==> config.mk <==
export PLATFORM = ihp-sg13g2
export DESIGN_NAME = ov7670_stream_gen
export DESIGN_NICKNAME = d
export VERILOG_FILES = /design/src/rtl/ov7670_stream_gen.sv
export SDC_FILE = /design/constraint.sdc
export NUM_CORES = 1
export LEC_CHECK = 0
export BUFFER_PORTS_ARGS = -buffer_cell sg13g2_buf_2
export CORE_ASPECT_RATIO = 1.1
export CORE_MARGIN = 35
export CORE_UTILIZATION = 54
export DETAILED_ROUTE_END_ITERATION = 12
export PLACE_DENSITY = 0.78
export SYNTH_ARGS = -nofsm -noshare
export SYNTH_HDL_FRONTEND = slang
export SYNTH_SLANG_ARGS = --single-unit
==> constraint.sdc <==
create_clock -name clk -period 1.9 [get_ports clk]
set_clock_uncertainty 0.1 [all_clocks]
set_input_delay 0.38 -clock clk [delete_from_list [all_inputs] [get_ports clk]]
set_output_delay 0.38 -clock clk [all_outputs]
set_load 0.05 [all_outputs]
==> src/rtl/ov7670_stream_gen.sv <==
// OV7670-compatible pixel-bus transmitter (RGB444, two bytes per pixel).
// Drives pclk/vsync/href/d in place of the camera pins. Frame geometry is set by
// parameters, and the test pattern is latched at the start of every frame.
// Optional build macro OV_STREAM_GEN_CHECKSUM_EN adds a per-frame byte checksum on frame_sum.
module ov7670_stream_gen #(
   parameter int H_ACTIVE    = 640,
   parameter int V_ACTIVE    = 480,
   parameter int H_BLANK     = 144,
   parameter int VSYNC_LINES = 3,
   parameter int V_BACK      = 17,
   parameter int V_FRONT     = 10
) (
   input  logic        clk,
   input  logic        reset_n,
   input  logic        enable,
   input  logic [1:0]  mode,
   input  logic [11:0] solid_rgb,
   output logic        pclk,
   output logic        vsync,
   output logic        href,
   output logic [7:0]  d,
   output logic        busy,
   output logic        frame_done,
   output logic [15:0] frame_sum
);

   localparam int LINE  = 2*H_ACTIVE + H_BLANK;
   localparam int XW    = $clog2(LINE);
   localparam int BAR_W = H_ACTIVE / 8;

   localparam logic [XW-1:0] X_LAST   = XW'(LINE - 1);
   localparam logic [XW-1:0] HREF_END = XW'(2*H_ACTIVE);

   localparam logic [15:0] VSYNC_LAST  = 16'(VSYNC_LINES - 1);
   localparam logic [15:0] BACK_LAST   = 16'(V_BACK - 1);
   localparam logic [15:0] ACTIVE_LAST = 16'(V_ACTIVE - 1);
   localparam logic [15:0] FRONT_LAST  = 16'(V_FRONT - 1);

   typedef enum logic [2:0] {IDLE, VSYNC, VBACK, ACTIVE, VFRONT} state_t;

   state_t         state;
   state_t         nxt_state;
   logic [XW-1:0]  x;
   logic [XW-1:0]  nxt_x;
   logic [15:0]    row;
   logic [15:0]    nxt_row;
   logic [15:0]    row_last;
   logic           frame_end;
   logic           vs_entry;
   logic [1:0]     mode_q;
   logic [11:0]    rgb_q;
   logic [15:0]    pix;
   logic [2:0]     bar;
   logic [11:0]    colour;
   logic [7:0]     pixel_byte;
   logic           active_href;

   // Number of the last line in whichever vertical region the frame is currently in.
   always_comb begin
      row_last = FRONT_LAST;
      case (state)
         VSYNC:   row_last = VSYNC_LAST;
         VBACK:   row_last = BACK_LAST;
         ACTIVE:  row_last = ACTIVE_LAST;
         default: row_last = FRONT_LAST;
      endcase
   end

   // Position of the next slot: slot counter, line-within-region counter and region.
   always_comb begin
      nxt_state = state;
      nxt_x     = x;
      nxt_row   = row;
      frame_end = 1'b0;
      vs_entry  = 1'b0;
      if (state == IDLE) begin
         if (enable) begin
            nxt_state = VSYNC;
            nxt_x     = '0;
            nxt_row   = '0;
            vs_entry  = 1'b1;
         end
      end else if (x == X_LAST) begin
         nxt_x = '0;
         if (row == row_last) begin
            nxt_row = '0;
            case (state)
               VSYNC:  nxt_state = VBACK;
               VBACK:  nxt_state = ACTIVE;
               ACTIVE: nxt_state = VFRONT;
               default: begin
                  frame_end = 1'b1;
                  if (enable) begin
                     nxt_state = VSYNC;
                     vs_entry  = 1'b1;
                  end else begin
                     nxt_state = IDLE;
                  end
               end
            endcase
         end else begin
            nxt_row = row + 16'd1;
         end
      end else begin
         nxt_x = x + XW'(1);
      end
   end

   // Pattern colour and byte for the next slot, from the frame's latched mode.
   always_comb begin
      pix    = 16'(nxt_x >> 1);
      bar    = 3'(pix / 16'(BAR_W));
      colour = 12'h000;
      case (mode_q)
         2'd0: begin
            case (bar)
               3'd0:    colour = 12'hFFF;
               3'd1:    colour = 12'hFF0;
               3'd2:    colour = 12'h0FF;
               3'd3:    colour = 12'h0F0;
               3'd4:    colour = 12'hF0F;
               3'd5:    colour = 12'hF00;
               3'd6:    colour = 12'h00F;
               default: colour = 12'h000;
            endcase
         end
         2'd1:    colour = {3{pix[3:0]}};
         2'd2:    colour = (pix[3] ^ nxt_row[3]) ? 12'hFFF : 12'h000;
         default: colour = rgb_q;
      endcase
      pixel_byte  = nxt_x[0] ? colour[7:0] : {4'h0, colour[11:8]};
      active_href = (nxt_state == ACTIVE) && (nxt_x < HREF_END);
   end

   // Frame state machine; everything except pclk advances on pclk falling edges.
   always_ff @(posedge clk) begin
      if (!reset_n) begin
         pclk       <= 1'b0;
         state      <= IDLE;
         x          <= '0;
         row        <= '0;
         vsync      <= 1'b0;
         href       <= 1'b0;
         d          <= 8'h00;
         busy       <= 1'b0;
         frame_done <= 1'b0;
         mode_q     <= 2'd0;
         rgb_q      <= 12'h000;
      end else begin
         pclk       <= ~pclk;
         frame_done <= 1'b0;
         if (pclk) begin
            state      <= nxt_state;
            x          <= nxt_x;
            row        <= nxt_row;
            vsync      <= (nxt_state == VSYNC);
            href       <= active_href;
            d          <= active_href ? pixel_byte : 8'h00;
            busy       <= (nxt_state != IDLE);
            frame_done <= frame_end;
            if (vs_entry) begin
               mode_q <= mode;
               rgb_q  <= solid_rgb;
            end
         end
      end
   end

`ifdef OV_STREAM_GEN_CHECKSUM_EN
   logic [15:0] sum_acc;

   // Running sum of bytes sent with href high; published when the frame ends.
   always_ff @(posedge clk) begin
      if (!reset_n) begin
         sum_acc   <= 16'h0000;
         frame_sum <= 16'h0000;
      end else if (pclk) begin
         if (frame_end) begin
            frame_sum <= sum_acc;
         end
         if (vs_entry) begin
            sum_acc <= 16'h0000;
         end else if (href) begin
            sum_acc <= sum_acc + {8'h00, d};
         end
      end
   end
`else
   assign frame_sum = 16'h0000;
`endif

endmodule

# --- Word-level counts from Yosys, hierarchy flattened ---
# Cells that the tools add are included.
totals:
  ff_bits: 57
  word_cells: 72
op_classes:
  n_reduce_logical: 10
  n_lt_le_gt_ge: 1
  addsub: 2
  div: 1
  n_eq_ne: 16
  mux: 25
  bitwise_logic: 5
ops:
  columns: ["op", "count"]
  rows:
  - ["one-hot mux 12 bit (7 select lines)", 1]
  - ["2-to-1 mux 16 bit", 4]
  - ["one-hot mux 12 bit (3 select lines)", 1]
  - ["2-to-1 mux 11 bit", 3]
  - ["one-hot mux 9 bit (3 select lines)", 1]
  - ["adder 16 x 1 -> 16 bit, second input constant", 1]
  - ["divider 10 x 7 -> 16 bit, second input constant", 1]
  - ["equality test 16 bit", 1]
  - ["2-to-1 mux 8 bit", 2]
  - ["equality test 3 x 2 -> 1 bit, second input constant", 5]
  - ["2-to-1 mux 12 bit", 1]
  - ["2-to-1 mux 3 bit", 4]
  - ["adder 11 x 1 -> 11 bit, second input constant", 1]
  - ["equality test 11 bit, second input constant", 1]
  - ["< comparator 11 bit, second input constant", 1]
  - ["equality test 3 x 1 -> 1 bit, second input constant", 3]
  - ["equality test 3 bit, second input constant", 3]
  - ["one-hot mux 3 bit (3 select lines)", 1]
  - ["2-to-1 mux 1 bit", 7]
  - ["zero test 3 bit", 2]
  - ["OR reduction 5 bit", 1]
  - ["inverter 1 bit", 4]
  - ["AND reduction 3 bit", 1]
  - ["nonzero test 3 bit", 1]
  - ["9 further kinds", 9]

# --- Depth between registers and ports, before layout ---
# Gate-level depths: netlist of the first run.
depth:
  ltp_word: 11
  depth_mapped: 13
  ltp_nobuf: 9

# --- Worst setup path after synthesis of the first run ---
# Ideal clock, no wire load.
synth_timing:
  path_kind: "input to register"
  startpoint: "in enable"
  endpoint: "reg d[2]"
  required_time_ns: 1.682
  setup_time_ns: 0.118
  arrival_ns: 1.645
  path_stages: 10
  slack_ns: 0.038
  path_cell_list: "buf_1 > nor4_2 > buf_2 > nor2_2 > a21oi_2 > mux2_1 > a221oi_1 > a221oi_1 > o21ai_1 > a21o_1"
synth_via:
  elab_chain_cells: 8
  word_cells_on_any_way: 27
  cone_classes: "div: 1; order compare: 1; eq/ne: 7; mux: 15; bitwise: 1; reduce/logical: 2"
synth_rtl:
  columns: ["element", "line_no", "text"]
  rows:
  - ["from (decl)", "15", "input logic enable,"]
  - ["2-to-1 mux 11 bit or 2-to-1 mux 1 bit (tied branches)", "77, 93", null]
  - ["2-to-1 mux 11 bit or one-hot mux 3 bit (3 select lines) (tied branches)", "76, 87", null]
  - ["divider 10 x 7 -> 16 bit or 2-to-1 mux 3 bit (tied branches)", "112, 85", null]
  - ["equality test 3 bit (tied with other cells)", "116", "case (bar)"]
  - ["one-hot mux 12 bit (7 select lines) or 2-to-1 mux 3 bit (tied branches)", "116, 76", null]
  - ["one-hot mux 12 bit (3 select lines) or equality test 3 x 2 -> 1 bit (tied branches)", "114, 132", null]
  - ["2-to-1 mux 8 bit or logical AND 1 bit (tied branches)", "131, 132", null]
  - ["2-to-1 mux 8 bit (*)", "158", "d <= active_href ? pixel_byte : 8'h00;"]
  - ["to (signal assigned)", "158", null]
  - ["to (decl)", "21", "output logic [7:0] d,"]
# Every way passes the cells marked *; elsewhere a longest branch is shown, timed or not. The select of a mux whose other input is x is not followed.
# A chain may end at the register's enable or synchronous reset.

# --- Worst setup path in the final report of the first run ---
layout_timing:
  startpoint: "reg x[7]"
  endpoint: "reg d[5]"
layout_via:
  elab_chain_cells: 9
  word_cells_on_any_way: 26
  cone_classes: "add/sub: 1; div: 1; order compare: 1; eq/ne: 8; mux: 12; bitwise: 1; reduce/logical: 2"
layout_rtl:
  columns: ["element", "line_no", "text"]
  rows:
  - ["from (decl)", "43", "logic [XW-1:0] x;"]
  - ["from (signal assigned)", "154", "x <= nxt_x;"]
  - ["adder 11 x 1 -> 11 bit or equality test 11 bit (tied branches)", "105, 83", null]
  - ["2-to-1 mux 11 bit", "83", "end else if (x == X_LAST) begin"]
  - ["2-to-1 mux 11 bit", "76", "if (state == IDLE) begin"]
  - ["divider 10 x 7 -> 16 bit", "112", "bar = 3'(pix / 16'(BAR_W));"]
  - ["equality test 3 bit (tied with other cells)", "116", null]
  - ["one-hot mux 12 bit (7 select lines)", "116", null]
  - ["one-hot mux 12 bit (3 select lines)", "114", "case (mode_q)"]
  - ["2-to-1 mux 8 bit", "131", "pixel_byte = nxt_x[0] ? colour[7:0] : {4'h0, colour[11:8]};"]
  - ["2-to-1 mux 8 bit (*)", "158", null]
# Marked as above.

==> results of run 1 <==
power breakdown:
group	switching [W]	total (W)	internal [W]
sequential	0.0000141	0.00167	0.00165
clock	0.000361	0.00100	0.000644
combinational	0.000175	0.000268	0.0000929
total	0.000550	0.00294	0.00239
cells in the final DEF, fill, tap and decap left out, drive strengths merged:
cell type	Yosys	layout
and4	5	5
or4	3	3
nor3	19	19
a221oi	13	13
tiehi	1	57
nand2	54	54
nor2	59	59
dfrbpq	57	57
nor2b	12	12
buf	57	165
and3	7	7
a21oi	37	37
inv	17	24
and2	16	16
o21ai	39	39
a22oi	15	15
nand4	6	6
or3	2	2
or2	2	2
nand3	15	15
nor4	9	9
xnor2	10	10
a21o	15	15
tielo	1	16
xor2	7	7
nand3b	4	4
nand2b	20	20
mux2	6	6
repair_timing:
item                                    4_1_cts  5_1_grt
resized for setup                            13       38
hold buffers                                  0        0
pin swaps                                    27       32
setup buffers                                15       12
endpoints found under the setup margin       14       33
hold endpoints to repair                      0        0
cells by family (layout without fill, tap and decap cells):
group                  count (synthesis)  in the layout  share of synthesized area (%)
other                                  2             73                          0.198
buffers and inverters                 74            189                           10.8
multiplexers                           6              6                           1.49
flip-flops                            57             57                           38.2
XOR/XNOR                              17             17                           3.37
AND/OR/NAND/NOR                      233            233                           29.0
AO/OA/AOI/OAI                        119            119                           17.0
sequential cells by signal, indices dropped and copies added (netlist names):
name        cells
busy            1
d               8
frame_done      1
href            1
mode_q          2
pclk            1
rgb_q          12
row            16
state           3
vsync           1
x              11
routing by layer:
metal	track usage, %	part of all wire, %	vias to the layer above
Metal5	0.0396	0.13	-
Metal4	0.292	5.4	2
Metal3	9.45	42	152
Metal2	14.9	52	1807
Metal1	-	-	2070
area by class of cell:
| cell class | count | share of cell area [%] |
|---|---|---|
| tie | 73 | 5.89 |
| multi-input combinational | 375 | 42.3 |
| clock inverter | 7 | 0.424 |
| clock buffer | 17 | 4.36 |
| sequential | 57 | 31.3 |
| timing repair buffer | 148 | 14.7 |
| inverter | 17 | 1.05 |
worst max-delay path, delay by kind of cell, from the launching register on:
| family | cells | cell delay, ns |
|---|---|---|
| AO/OA/AOI/OAI | 6 | 0.77 |
| buffers and inverters | 4 | 0.39 |
| AND/OR/NAND/NOR | 3 | 0.38 |
| flip-flops | 1 | 0.19 |
worst max path at each step:
stage                   endpoint  slack, ns
2_1_floorplan  d[2]$_SDFFE_PN0P_       0.04
3_3_place_gp   d[5]$_SDFFE_PN0P_      -0.06
3_5_place_dp   d[5]$_SDFFE_PN0P_      -0.09
4_1_cts        d[6]$_SDFFE_PN0P_      -0.02
5_1_grt        d[6]$_SDFFE_PN0P_      -0.18
6_report       d[5]$_SDFFE_PN0P_      -0.05
per-stage QoR:
step,total power (W),std cells,setup slack (ns),TNS (ns)
after floorplan,0.00187,579,0.0376,0
after global routing,0.00305,694,-0.183,-2.33
after detailed placement,0.00192,645,-0.0859,-0.581
final,0.00294,694,-0.0507,-0.359
after CTS,0.00294,683,-0.0193,-0.0491
after global placement,0.00192,645,-0.0647,-0.303
==> metrics.md, run 1 <==
| Metric | Value |
|---|---|
| Routed wire length | 15.7 mm |
| Wire length of the first global-routing pass | 24.5 mm |
| Remaining antenna violation count | 0 |
| Placed Area | 8150 µm² |
| Hold EP | rgb_q[10]$_SDFFE_PN0P_ |
| Fmax | 513 MHz |
| Final core utilization | 69.2% |
| I/O pin total | 46 |
| Flop2flop setup slack | -0.05 ns |
| Max-fanout violation count | 1 |
| Hold Path Origin | solid_rgb[10] |
| Worst Hold Depth | 3 |
| Clk sinks | 57 |
| Share of layout cells above drive strength 1 | 18.6% |
| Via count | 4031 |
| Crit-path most repeated cell | a21o_1 |
| Top-area cell type share of the netlist area | 38.2% |
| Fin crit period | 1.95 ns |
| Failing checks | max-fanout violations, negative setup slack |
| Worst min path class | in -> reg |
| Final setup violation count | 9 |
| Crit path launch type | register |
| Critical Path AT | 2.07 ns |
| Most frequent cell after synthesis | dfrbpq_1 |
| Cell taking the most area after synthesis | dfrbpq_1 |
| RR Startpoint | x[7]$_SDFFE_PN0P_ |
| Final Cell Area | 8990 µm² |
| Vias per cell | 5.81 |
| Nets | 706 |
| Seq/Total Area, Yosys | 38.2% |
| Initial antenna violation count | 0 |
| Reg-to-Reg End | d[5]$_SDFFE_PN0P_ |
| Total track usage | 6.01% |
| Synth Warn # | 1 |
| Synth Instances | 508 |
| Least-Margin Pin Slew | 0.366 ns |
| Peak supply drop | 5030 µV |
| Maximum Capacitance Violations | 0 |
| Synth top area cells | dfrbpq_1 (38%), nor2_1 (5.4%), nand2_1 (5.2%), o21ai_1 (4.8%), a21oi_1 (4.2%) |
| Post-synth top cells | dfrbpq_1 (57), nor2_1 (54), nand2_1 (52) |
| Hold_ws | 0.119 ns |
| Critical path class | reg -> reg |
| Worst reg-to-reg path cell count | 13 |
| Detail Placement HPWL | 12.0 mm |
| Ant diodes | 0 |
| Metal2 Routed Length | 8.18 mm |
| Port Buffer Count | 29 |
| Unrepaired setup endpoints after global routing | yes |
| Vias in the first global route | 3970 |
| Routed len/inst | 22.7 µm |
| Syn Area/Cell | 14.4 µm² |
| Synthesized area | 7320 µm² |
| Crit path capture type | register |
| DR DRC count | 0 |
| Library cells used by synthesis | 40 |
| Die footprint | 34800 µm² |
| Clk slew on worst S/H paths | 0.03 ns |
| CP max stage cell | dfrbpq_2 |
| FF+latch count, synth | 57 |
| Pre-Repair DR Iteration Count | 4 |
| Initial DRC Count | 258 |
| Critical path startpoint | x[7]$_SDFFE_PN0P_ |
| Num CTS Buffers | 17 |
| Power Dens Cells | 327 nW/µm² |
| Routability cong. | 0.517 |
| Top_reg_cell synth | dfrbpq_1 |
| CP Max Fanout | 6 |
| FF/Latch Area | 2810 µm² |
| Status | finished, violations left |
| Fillers | 636 |
| Area of the core | 13000 µm² |
| Later-pin clock latency in the skew report | 0.33 ns |
| GR Overflow Total | 0 |
| CTS tree | built |
| Pleak | 301 nW |
| Die H | 192 µm |
| Crit-path max cell delay | 0.19 ns |
| Multi-input logic area | 3800 µm² |
| Tap cell count | 0 |
| Clock Path Buffers | 2 |
| Final Max Slew Viols | 0 |
| H-Tree Depth | 4 |
| Num rows | 31 |
| Pin count of the biggest net entering global routing | 17 |
| Relative slew slack | 85.4% |
| Initial Utilization | 56.3% |
| Root Driver | buf_4 |
| Critical path cell sequence | nand2_2 -> buf_8 -> nor4_2 -> a221oi_1 -> a221oi_1 -> buf_8 -> buf_2 -> buf_2 -> o21ai_1 -> a21o_1 -> a21o_1 -> nand3b_1 -> a21o_1 |
| Data required time of the worst path | 2.02 ns |
| Metal4 wire len | 843 µm |
| DR WL Metal3 | 6.68 mm |
| Chip width | 181 µm |
| Setup WS post-layout | -0.0507 ns |
| Final Cycle Share | 103% |
| Area Growth Syn to Fin | 22.8% |
| Final hold viol count | 0 |
(Power assumes the default switching activity.)
==> run 2, diff against run 1 <==
--- a/config.mk
+++ b/config.mk
@@ -7,10 +7,12 @@
 export LEC_CHECK = 0
 export BUFFER_PORTS_ARGS = -buffer_cell sg13g2_buf_2
 export CORE_ASPECT_RATIO = 1.1
-export CORE_MARGIN = 35
+export CORE_MARGIN = 30
 export CORE_UTILIZATION = 54
 export DETAILED_ROUTE_END_ITERATION = 12
 export PLACE_DENSITY = 0.78
+export SETUP_SLACK_MARGIN = 0.2
+export SLEW_MARGIN = 20
 export SYNTH_ARGS = -nofsm -noshare
 export SYNTH_HDL_FRONTEND = slang
 export SYNTH_SLANG_ARGS = --single-unit
==> run 2 against run 1 <==
Net effect: the run still ends with max-fanout violations, negative setup slack unresolved; critical path depth did not move; worst hold slack improved by 0.0013 ns; combinational power rose by 21%; sequential cell count did not move; cell count rose by 6.6%; die area fell by 10%; sequential power barely moved; worst setup slack got worse by 0.074 ns; first-iteration DRC count rose by 26%; highest routed layer unchanged.
==> metrics.md, run 2 (same netlist as run 1, synthesis figures left out) <==
| Metric | Value |
|---|---|
| Pre-Repair DR Iteration Count | 5 (+1) |
| Failing checks | max-fanout violations, negative setup slack |
| H-Tree Depth | 4 (unchanged) |
| Status | finished, violations left |
| Routed len/inst | 23.3 µm (+2.7%) |
| Share of layout cells above drive strength 1 | 23.9% (+5.3 points) |
| Commonest cells after routing, fill and taps aside | buf_1 (117), buf_2 (60), tiehi (57) |
| Least-Margin Pin Slew | 0.399 ns (+0.0330 ns) |
| Nets | 744 (+5.4%) |
| DR DRC count | 0 (unchanged) |
| CP Max Fanout | 8 (+2) |
| Data required time of the worst path | 2.01 ns (about the same) |
| Routability cong. | 0.537 (+3.9%) |
| Final Cycle Share | 107% (+3.9 points) |
| Maximum Capacitance Violations | 0 (unchanged) |
| Tap cell count | 0 (unchanged) |
| Fillers | 610 (-4.1%) |
| Relative slew slack | 84.1% (-1.3 points) |
| Max reg flops | 16 (unchanged) |
| Worst min path class | in -> reg |
| Most common cell after layout, fill and taps aside | buf_1 |
| Routed wire length | 17.2 mm (+9.5%) |
| Via count | 4379 (+8.6%) |
| GR Overflow Total | 0 (unchanged) |
| Ant diodes | 0 (unchanged) |
| Clk slew on worst S/H paths | 0.03 ns (about the same) |
| Wire length of the first global-routing pass | 26.6 mm (+8.5%) |
| Final Max Slew Viols | 0 (unchanged) |
| Peak supply drop | 5470 µV (+8.8%) |
| Remaining antenna violation count | 0 (unchanged) |
| Power Dens Cells | 320 nW/µm² (-2.2%) |
| Critical Path AT | 2.14 ns (+0.07 ns) |
| Max-fanout violation count | 1 (unchanged) |
| Later-pin clock latency in the skew report | 0.33 ns (about the same) |
| Placed insts | 649 (+0.62%) |
| Root Driver | buf_4 |
| Initial DRC Count | 325 (+26%) |
| Pin count of the biggest net entering global routing | 17 (unchanged) |
| Num rows | 32 (+3.2%) |
| Num CTS Buffers | 17 (unchanged) |
| Chip width | 171 µm (-5.5%) |
| Total power | 0.00308 W (+4.7%) |
| Setup WS post-layout | -0.125 ns (-0.0739 ns) |
| Setup tns final | -0.715 ns (-0.356 ns) |
| Clock Path Buffers | 2 (unchanged) |
| Fmax | 494 MHz (-3.7%) |
| Post-CTS Hold Fix Bufs | 0 (unchanged) |
| Port Buffer Count | 29 (unchanged) |
| Die H | 182 µm (-5.2%) |
| Vias per cell | 5.92 (+1.9%) |
| Unrepaired setup endpoints after global routing | yes |
| Vias in the first global route | 4181 (+5.3%) |
| Clk sinks | 57 (unchanged) |
| Top flop regs | row x16, rgb_q x12, x x11 |
| Biggest register | row |
| Final setup violation count | 11 (+2) |
| Non-Filler Instances | 740 (+6.6%) |
| Final hold viol count | 0 (unchanged) |
| Area Growth Syn to Fin | 31.4% |
| Crit path launch type | register |
| Fin crit period | 2.02 ns (+0.0739 ns) |
| CTS tree | built |
| Initial antenna violation count | 0 (unchanged) |
| Die footprint | 31100 µm² (-10%) |
| Critical path class | reg -> reg |
| I/O pin total | 46 (unchanged) |
| Total track usage | 7.35% (+1.3 points) |
| Pre-CTS worst setup slack | -0.213 ns (-0.127 ns) |
| Area of the core | 13400 µm² (+2.8%) |
| Detail Placement HPWL | 12.2 mm (+1.7%) |
| Initial Utilization | 54.8% (-1.5 points) |
| Crit path capture type | register |
| Pleak | 298 nW (-0.84%) |
run 2: where the power goes:
group	switching [W]	total, W	internal [W]
Clock	0.000396	0.00109	0.000691
Combinational	0.000202	0.000325	0.000123
Sequential	0.0000124	0.00167	0.00165
Total	0.000610	0.00308	0.00247
run 2: what timing repair did:
item	CTS	global route
pin swaps	64	42
setup buffers	36	23
endpoints found under the setup margin	37	42
gates resized for setup	74	23
run 2: cell type report:
type	instances	area (µm²)	share of cell area (%)
timing repair buffer	186	1720	17.9
inverter	17	96.2	1.00
sequential	57	2810	29.2
multi-input combinational	375	3970	41.3
clock buffer	25	450	4.68
tie	73	530	5.51
clock inverter	7	38.1	0.396
run 2: path summary, 6_finish.rpt:
| kind | cells past startpoint | slack, ns | to | from |
|---|---|---|---|---|
| worst min register to register | 2 | 0.18 | d[7]$_SDFFE_PN0P_ | d[7]$_SDFFE_PN0P_ |
| worst max register to register | 13 | -0.12 | d[2]$_SDFFE_PN0P_ | x[4]$_SDFFE_PN0P_ |
| worst max-delay path | 13 | -0.12 | d[2]$_SDFFE_PN0P_ | x[4]$_SDFFE_PN0P_ |
| worst min-delay path | 3 | 0.12 | rgb_q[5]$_SDFFE_PN0P_ | solid_rgb[5] |
run 2: critical path, stage by stage, from the launching register on:
cell,delay [ns]
dfrbpq_1,0.22
buf_4,0.14
nand3_1,0.12
or3_1,0.17
a22oi_1,0.14
buf_2,0.12
and3_1,0.15
buf_1,0.09
nor4_2,0.04
nor3_1,0.16
a221oi_1,0.12
buf_2,0.12
o21ai_1,0.10
a21o_1,0.13
run 2: per-layer routing:
layer   share of wire (%)  routed length, µm  GRT usage, %
Metal5               0.27                 46        0.0344
Metal4                8.5               1460         0.524
Metal3                 38               6530          10.5
Metal2                 53               9170          19.3
run 2: per-stage QoR:
| stage | hold slack (ns) | util [%] | area [µm²] |
|---|---|---|---|
| after floorplan | 0.183 | - | 7900 |
| after global placement | 0.185 | 61.7 | 8240 |
| after detailed placement | 0.179 | 61.7 | 8240 |
| after CTS | 0.103 | 70.0 | 9350 |
| after global routing | 0.0904 | 72.0 | 9620 |
| final | 0.120 | 72.0 | 9620 |
==> run 3, diff against run 2 <==
--- a/config.mk
+++ b/config.mk
@@ -5,14 +5,14 @@
 export SDC_FILE = /design/constraint.sdc
 export NUM_CORES = 1
 export LEC_CHECK = 0
+export ABC_AREA = 1
 export BUFFER_PORTS_ARGS = -buffer_cell sg13g2_buf_2
 export CORE_ASPECT_RATIO = 1.1
 export CORE_MARGIN = 30
-export CORE_UTILIZATION = 54
+export CORE_UTILIZATION = 53
 export DETAILED_ROUTE_END_ITERATION = 12
 export PLACE_DENSITY = 0.78
 export SETUP_SLACK_MARGIN = 0.2
-export SLEW_MARGIN = 20
 export SYNTH_ARGS = -nofsm -noshare
 export SYNTH_HDL_FRONTEND = slang
 export SYNTH_SLANG_ARGS = --single-unit
==> constraint.sdc (replaced) <==
create_clock -name clk -period 1.9 [get_ports clk]
set_clock_uncertainty 0.1 [all_clocks]
set_input_delay 0.38 -clock clk [delete_from_list [all_inputs] [get_ports clk]]
set_output_delay 0.38 -clock clk [all_outputs]
set_load 0.02 [all_outputs]
==> run 3 against run 2 <==
Net effect: the flow still finishes with violations (max-fanout violations, negative setup slack); first-iteration DRC count down 27%; combinational power down 30%; synthesized cell count down 7.3%; sequential power about the same; synthesized area down 16%; critical path type unchanged; critical endpoint is now d[4]$_SDFFE_PN0P_.
==> metrics.md, run 3 <==
| Metric | Value |
|---|---|
| Total power | 0.00297 W (-3.6%) |
| Final Cycle Share | 117% (+10 points) |
| Post-CTS Hold Fix Bufs | 0 (unchanged) |
| Top-area cell type share of the netlist area | 45.2% (+7.1 points) |
| Least-Margin Pin Slew | 0.354 ns (-0.0450 ns) |
| Chip width | 163 µm (-4.7%) |
| Top flop regs | row x16, rgb_q x12, x x11 |
| Routed len/inst | 20.4 µm (-12%) |
| Area of the core | 11200 µm² (-16%) |
| Vias in the first global route | 3454 (-17%) |
| Synth Instances | 471 (-7.3%) |
| Ant diodes | 0 (unchanged) |
| Library cells used by synthesis | 29 (-28%) |
| Total track usage | 6.78% (-0.56 points) |
| Max-fanout violation count | 1 (unchanged) |
| Final Max Slew Viols | 0 (unchanged) |
| Area Growth Syn to Fin | 41.8% |
| Final setup violation count | 19 (+8) |
| Nets | 714 (-4.0%) |
| GR Overflow Total | 0 (unchanged) |
| Critical Path AT | 2.32 ns (+0.18 ns) |
| Critical path class | reg -> reg |
| CP delay by family, top | simple AND/OR/NAND/NOR gates |
| Maximum Capacitance Violations | 0 (unchanged) |
| Tap cell count | 0 (unchanged) |
| CTS tree | built |
| Remaining antenna violation count | 0 (unchanged) |
| Die H | 173 µm (-4.9%) |
| Hold Path Origin | mode[0] |
| Critical path startpoint | x[1]$_SDFFE_PN0P_ |
| Final hold viol count | 0 (unchanged) |
| Cell taking the most area after synthesis | dfrbpq_1 |
| Power Dens Cells | 339 nW/µm² (+5.9%) |
| Pre-CTS worst setup slack | -0.174 ns (+0.0392 ns) |
| Data required time of the worst path | 2.01 ns (about the same) |
| I/O pin total | 46 (unchanged) |
| Initial Utilization | 55.1% (+0.27 points) |
| Pleak | 214 nW (-28%) |
| Synth Warn # | 1 (unchanged) |
| Fin crit period | 2.22 ns (+0.192 ns) |
| Failing checks | max-fanout violations, negative setup slack |
| FF/Latch Area | 2810 µm² (unchanged) |
| Worst min path class | in -> reg |
| Most common cell after layout, fill and taps aside | buf_1 |
| Crit-path max cell delay | 0.19 ns (-0.03 ns) |
| Crit path capture type | register |
| Final core utilization | 78.1% (+6.1 points) |
| Later-pin clock latency in the skew report | 0.33 ns (about the same) |
| Crit path launch type | register |
| Multi-input logic area | 3090 µm² (-22%) |
| Max reg flops | 16 (unchanged) |
| Biggest register | row |
| Num CTS Buffers | 17 (unchanged) |
| CP max stage cell | dfrbpq_2 |
| Pin count of the biggest net entering global routing | 17 (unchanged) |
| Port Buffer Count | 29 (unchanged) |
| Clk sinks | 57 (unchanged) |
| H-Tree Depth | 4 (unchanged) |
| Vias per cell | 5.34 (-9.7%) |
| Status | finished, violations left |
| DR DRC count | 0 (unchanged) |
| Pre-Repair DR Iteration Count | 4 (-1) |
| Clock Path Buffers | 2 (unchanged) |
| Fmax | 451 MHz (-8.7%) |
| Crit-path most repeated cell | buf_1 |
| Routed wire length | 14.5 mm (-16%) |
| Routability cong. | 0.497 (-7.5%) |
| Die footprint | 28200 µm² (-9.4%) |
| Root Driver | buf_4 |
| Via count | 3793 (-13%) |
| Initial DRC Count | 237 (-27%) |
| Seq/Total Area, Yosys | 45.2% (+7.1 points) |
| Initial antenna violation count | 0 (unchanged) |
| Detail Placement HPWL | 10.4 mm (-15%) |
| Synthesized area | 6170 µm² (-16%) |
| Num rows | 29 (-9.4%) |
| Post-synth top cells | nand2_1 (93), inv_1 (61), dfrbpq_1 (57) |
| RR Startpoint | x[1]$_SDFFE_PN0P_ |
| Synth top area cells | dfrbpq_1 (45%), nand2_1 (11%), o21ai_1 (7.6%), inv_1 (5.4%), a21oi_1 (5.1%) |
| Clk slew on worst S/H paths | 0.03 ns (about the same) |
| FF+latch count, synth | 57 (unchanged) |
| Syn Area/Cell | 13.1 µm² (-9.0%) |
| Fillers | 491 (-20%) |
| Relative slew slack | 85.9% (+1.8 points) |
| Share of layout cells above drive strength 1 | 24.4% (+0.45 points) |
| Unrepaired setup endpoints after global routing | yes |
| Critical path cell sequence | nand2_2 -> nor2_2 -> nand4_1 -> buf_1 -> nand2_2 -> nand3_1 -> nand2_2 -> nor2b_2 -> buf_4 -> nor2_2 -> nand2_2 -> buf_1 -> buf_1 -> buf_1 -> buf_2 -> buf_2 -> buf_1 -> buf_1 -> nand3_1 -> buf_4 -> nand3_1 -> nand2_1 -> o21ai_1 |
| Commonest cells after routing, fill and taps aside | buf_1 (115), nand2_1 (62), inv_1 (61) |
| Most frequent cell after synthesis | nand2_1 |
| Top_reg_cell synth | dfrbpq_1 |
| Setup WS post-layout | -0.317 ns (-0.192 ns) |
| Peak supply drop | 5930 µV (+8.4%) |
| CP Max Fanout | 4 (-4) |
| Wire length of the first global-routing pass | 21.9 mm (-18%) |
| CP bufs+invs | 10 (+6) |
run 3: changes by cell type after synthesis, sizes merged, moves of 6 or more:
| cell | delta |
|---|---|
| nand2 | +53 |
| a21o | -12 |
| buf | -33 |
| inv | +46 |
| and2 | -14 |
| a221oi | -12 |
| nor2 | -15 |
| nor4 | -7 |
| a22oi | -14 |
| nand2b | -11 |
| nand3 | +12 |
| o21ai | +13 |
| xnor2 | -8 |
| mux2 | -6 |
run 3: per-stage QoR:
| stage | hold slack, ns | setup TNS (ns) | area [µm²] | cells |
|---|---|---|---|---|
| finish | 0.151 | -2.89 | 8750 | 710 |
| global route | 0.132 | -7.59 | 8750 | 710 |
| CTS | 0.134 | -0.737 | 8320 | 687 |
| detailed placement | 0.179 | -1.14 | 7430 | 632 |
| global placement | 0.179 | -0.400 | 7430 | 632 |
| floorplan | 0.166 | -0.0219 | 6700 | 542 |
run 3: cells by family (layout without fill, tap and decap cells):
kind of cell,Yosys count,in the layout,share of synthesized area [%]
and+or+nand+nor,227,227,30.7
AOI/OAI and AO/OA,93,93,14.1
buffers and inverters,87,255,8.55
DFF,57,57,45.2
xor gates and xnor gates,5,5,1.18
other,2,73,0.235
run 3: worst min-delay path: stages:
cell and delay (ns):
buf_2 0.06, o21ai_1 0.08, a21oi_1 0.03
run 3: per-layer routing:
| metal | routed length (µm) | up-vias | global-route usage, % |
|---|---|---|---|
| Metal2 | 8020 | 1649 | 19.2 |
| Metal5 | 51 | - | 0 |
| Metal4 | 1360 | 6 | 0.0466 |
| Metal1 | - | 1949 | - |
| Metal3 | 5070 | 189 | 8.89 |
run 3: cell type report:
type,count,area share (%)
clock buffer,25,5.14
clock inverter,7,0.435
inverter,63,4.15
multi-input combinational,325,35.3
sequential,57,32.1
tie,73,6.05
timing repair buffer,160,16.8
run 3: final timing paths:
path	end	slack, ns	cells after the start
max	d[4]$_SDFFE_PN0P_	-0.32	23
min	mode_q[0]$_SDFFE_PN0P_	0.15	3
max reg2reg	d[4]$_SDFFE_PN0P_	-0.32	23
min reg2reg	rgb_q[7]$_SDFFE_PN0P_	0.19	2
run 3: report_power, final:
group / switching [W] / internal [W] / total [W]
clock: 0.000378 / 0.000692 / 0.00107
combinational: 0.000139 / 0.0000888 / 0.000228
sequential: 0.0000124 / 0.00166 / 0.00167
total: 0.000529 / 0.00244 / 0.00297
run 3: timing repair:
| item | CTS | global route |
|---|---|---|
| gates resized for setup | 35 | 68 |
| setup buffers | 23 | 23 |
| pin swaps | 19 | 33 |
| setup endpoints to repair | 32 | 42 |
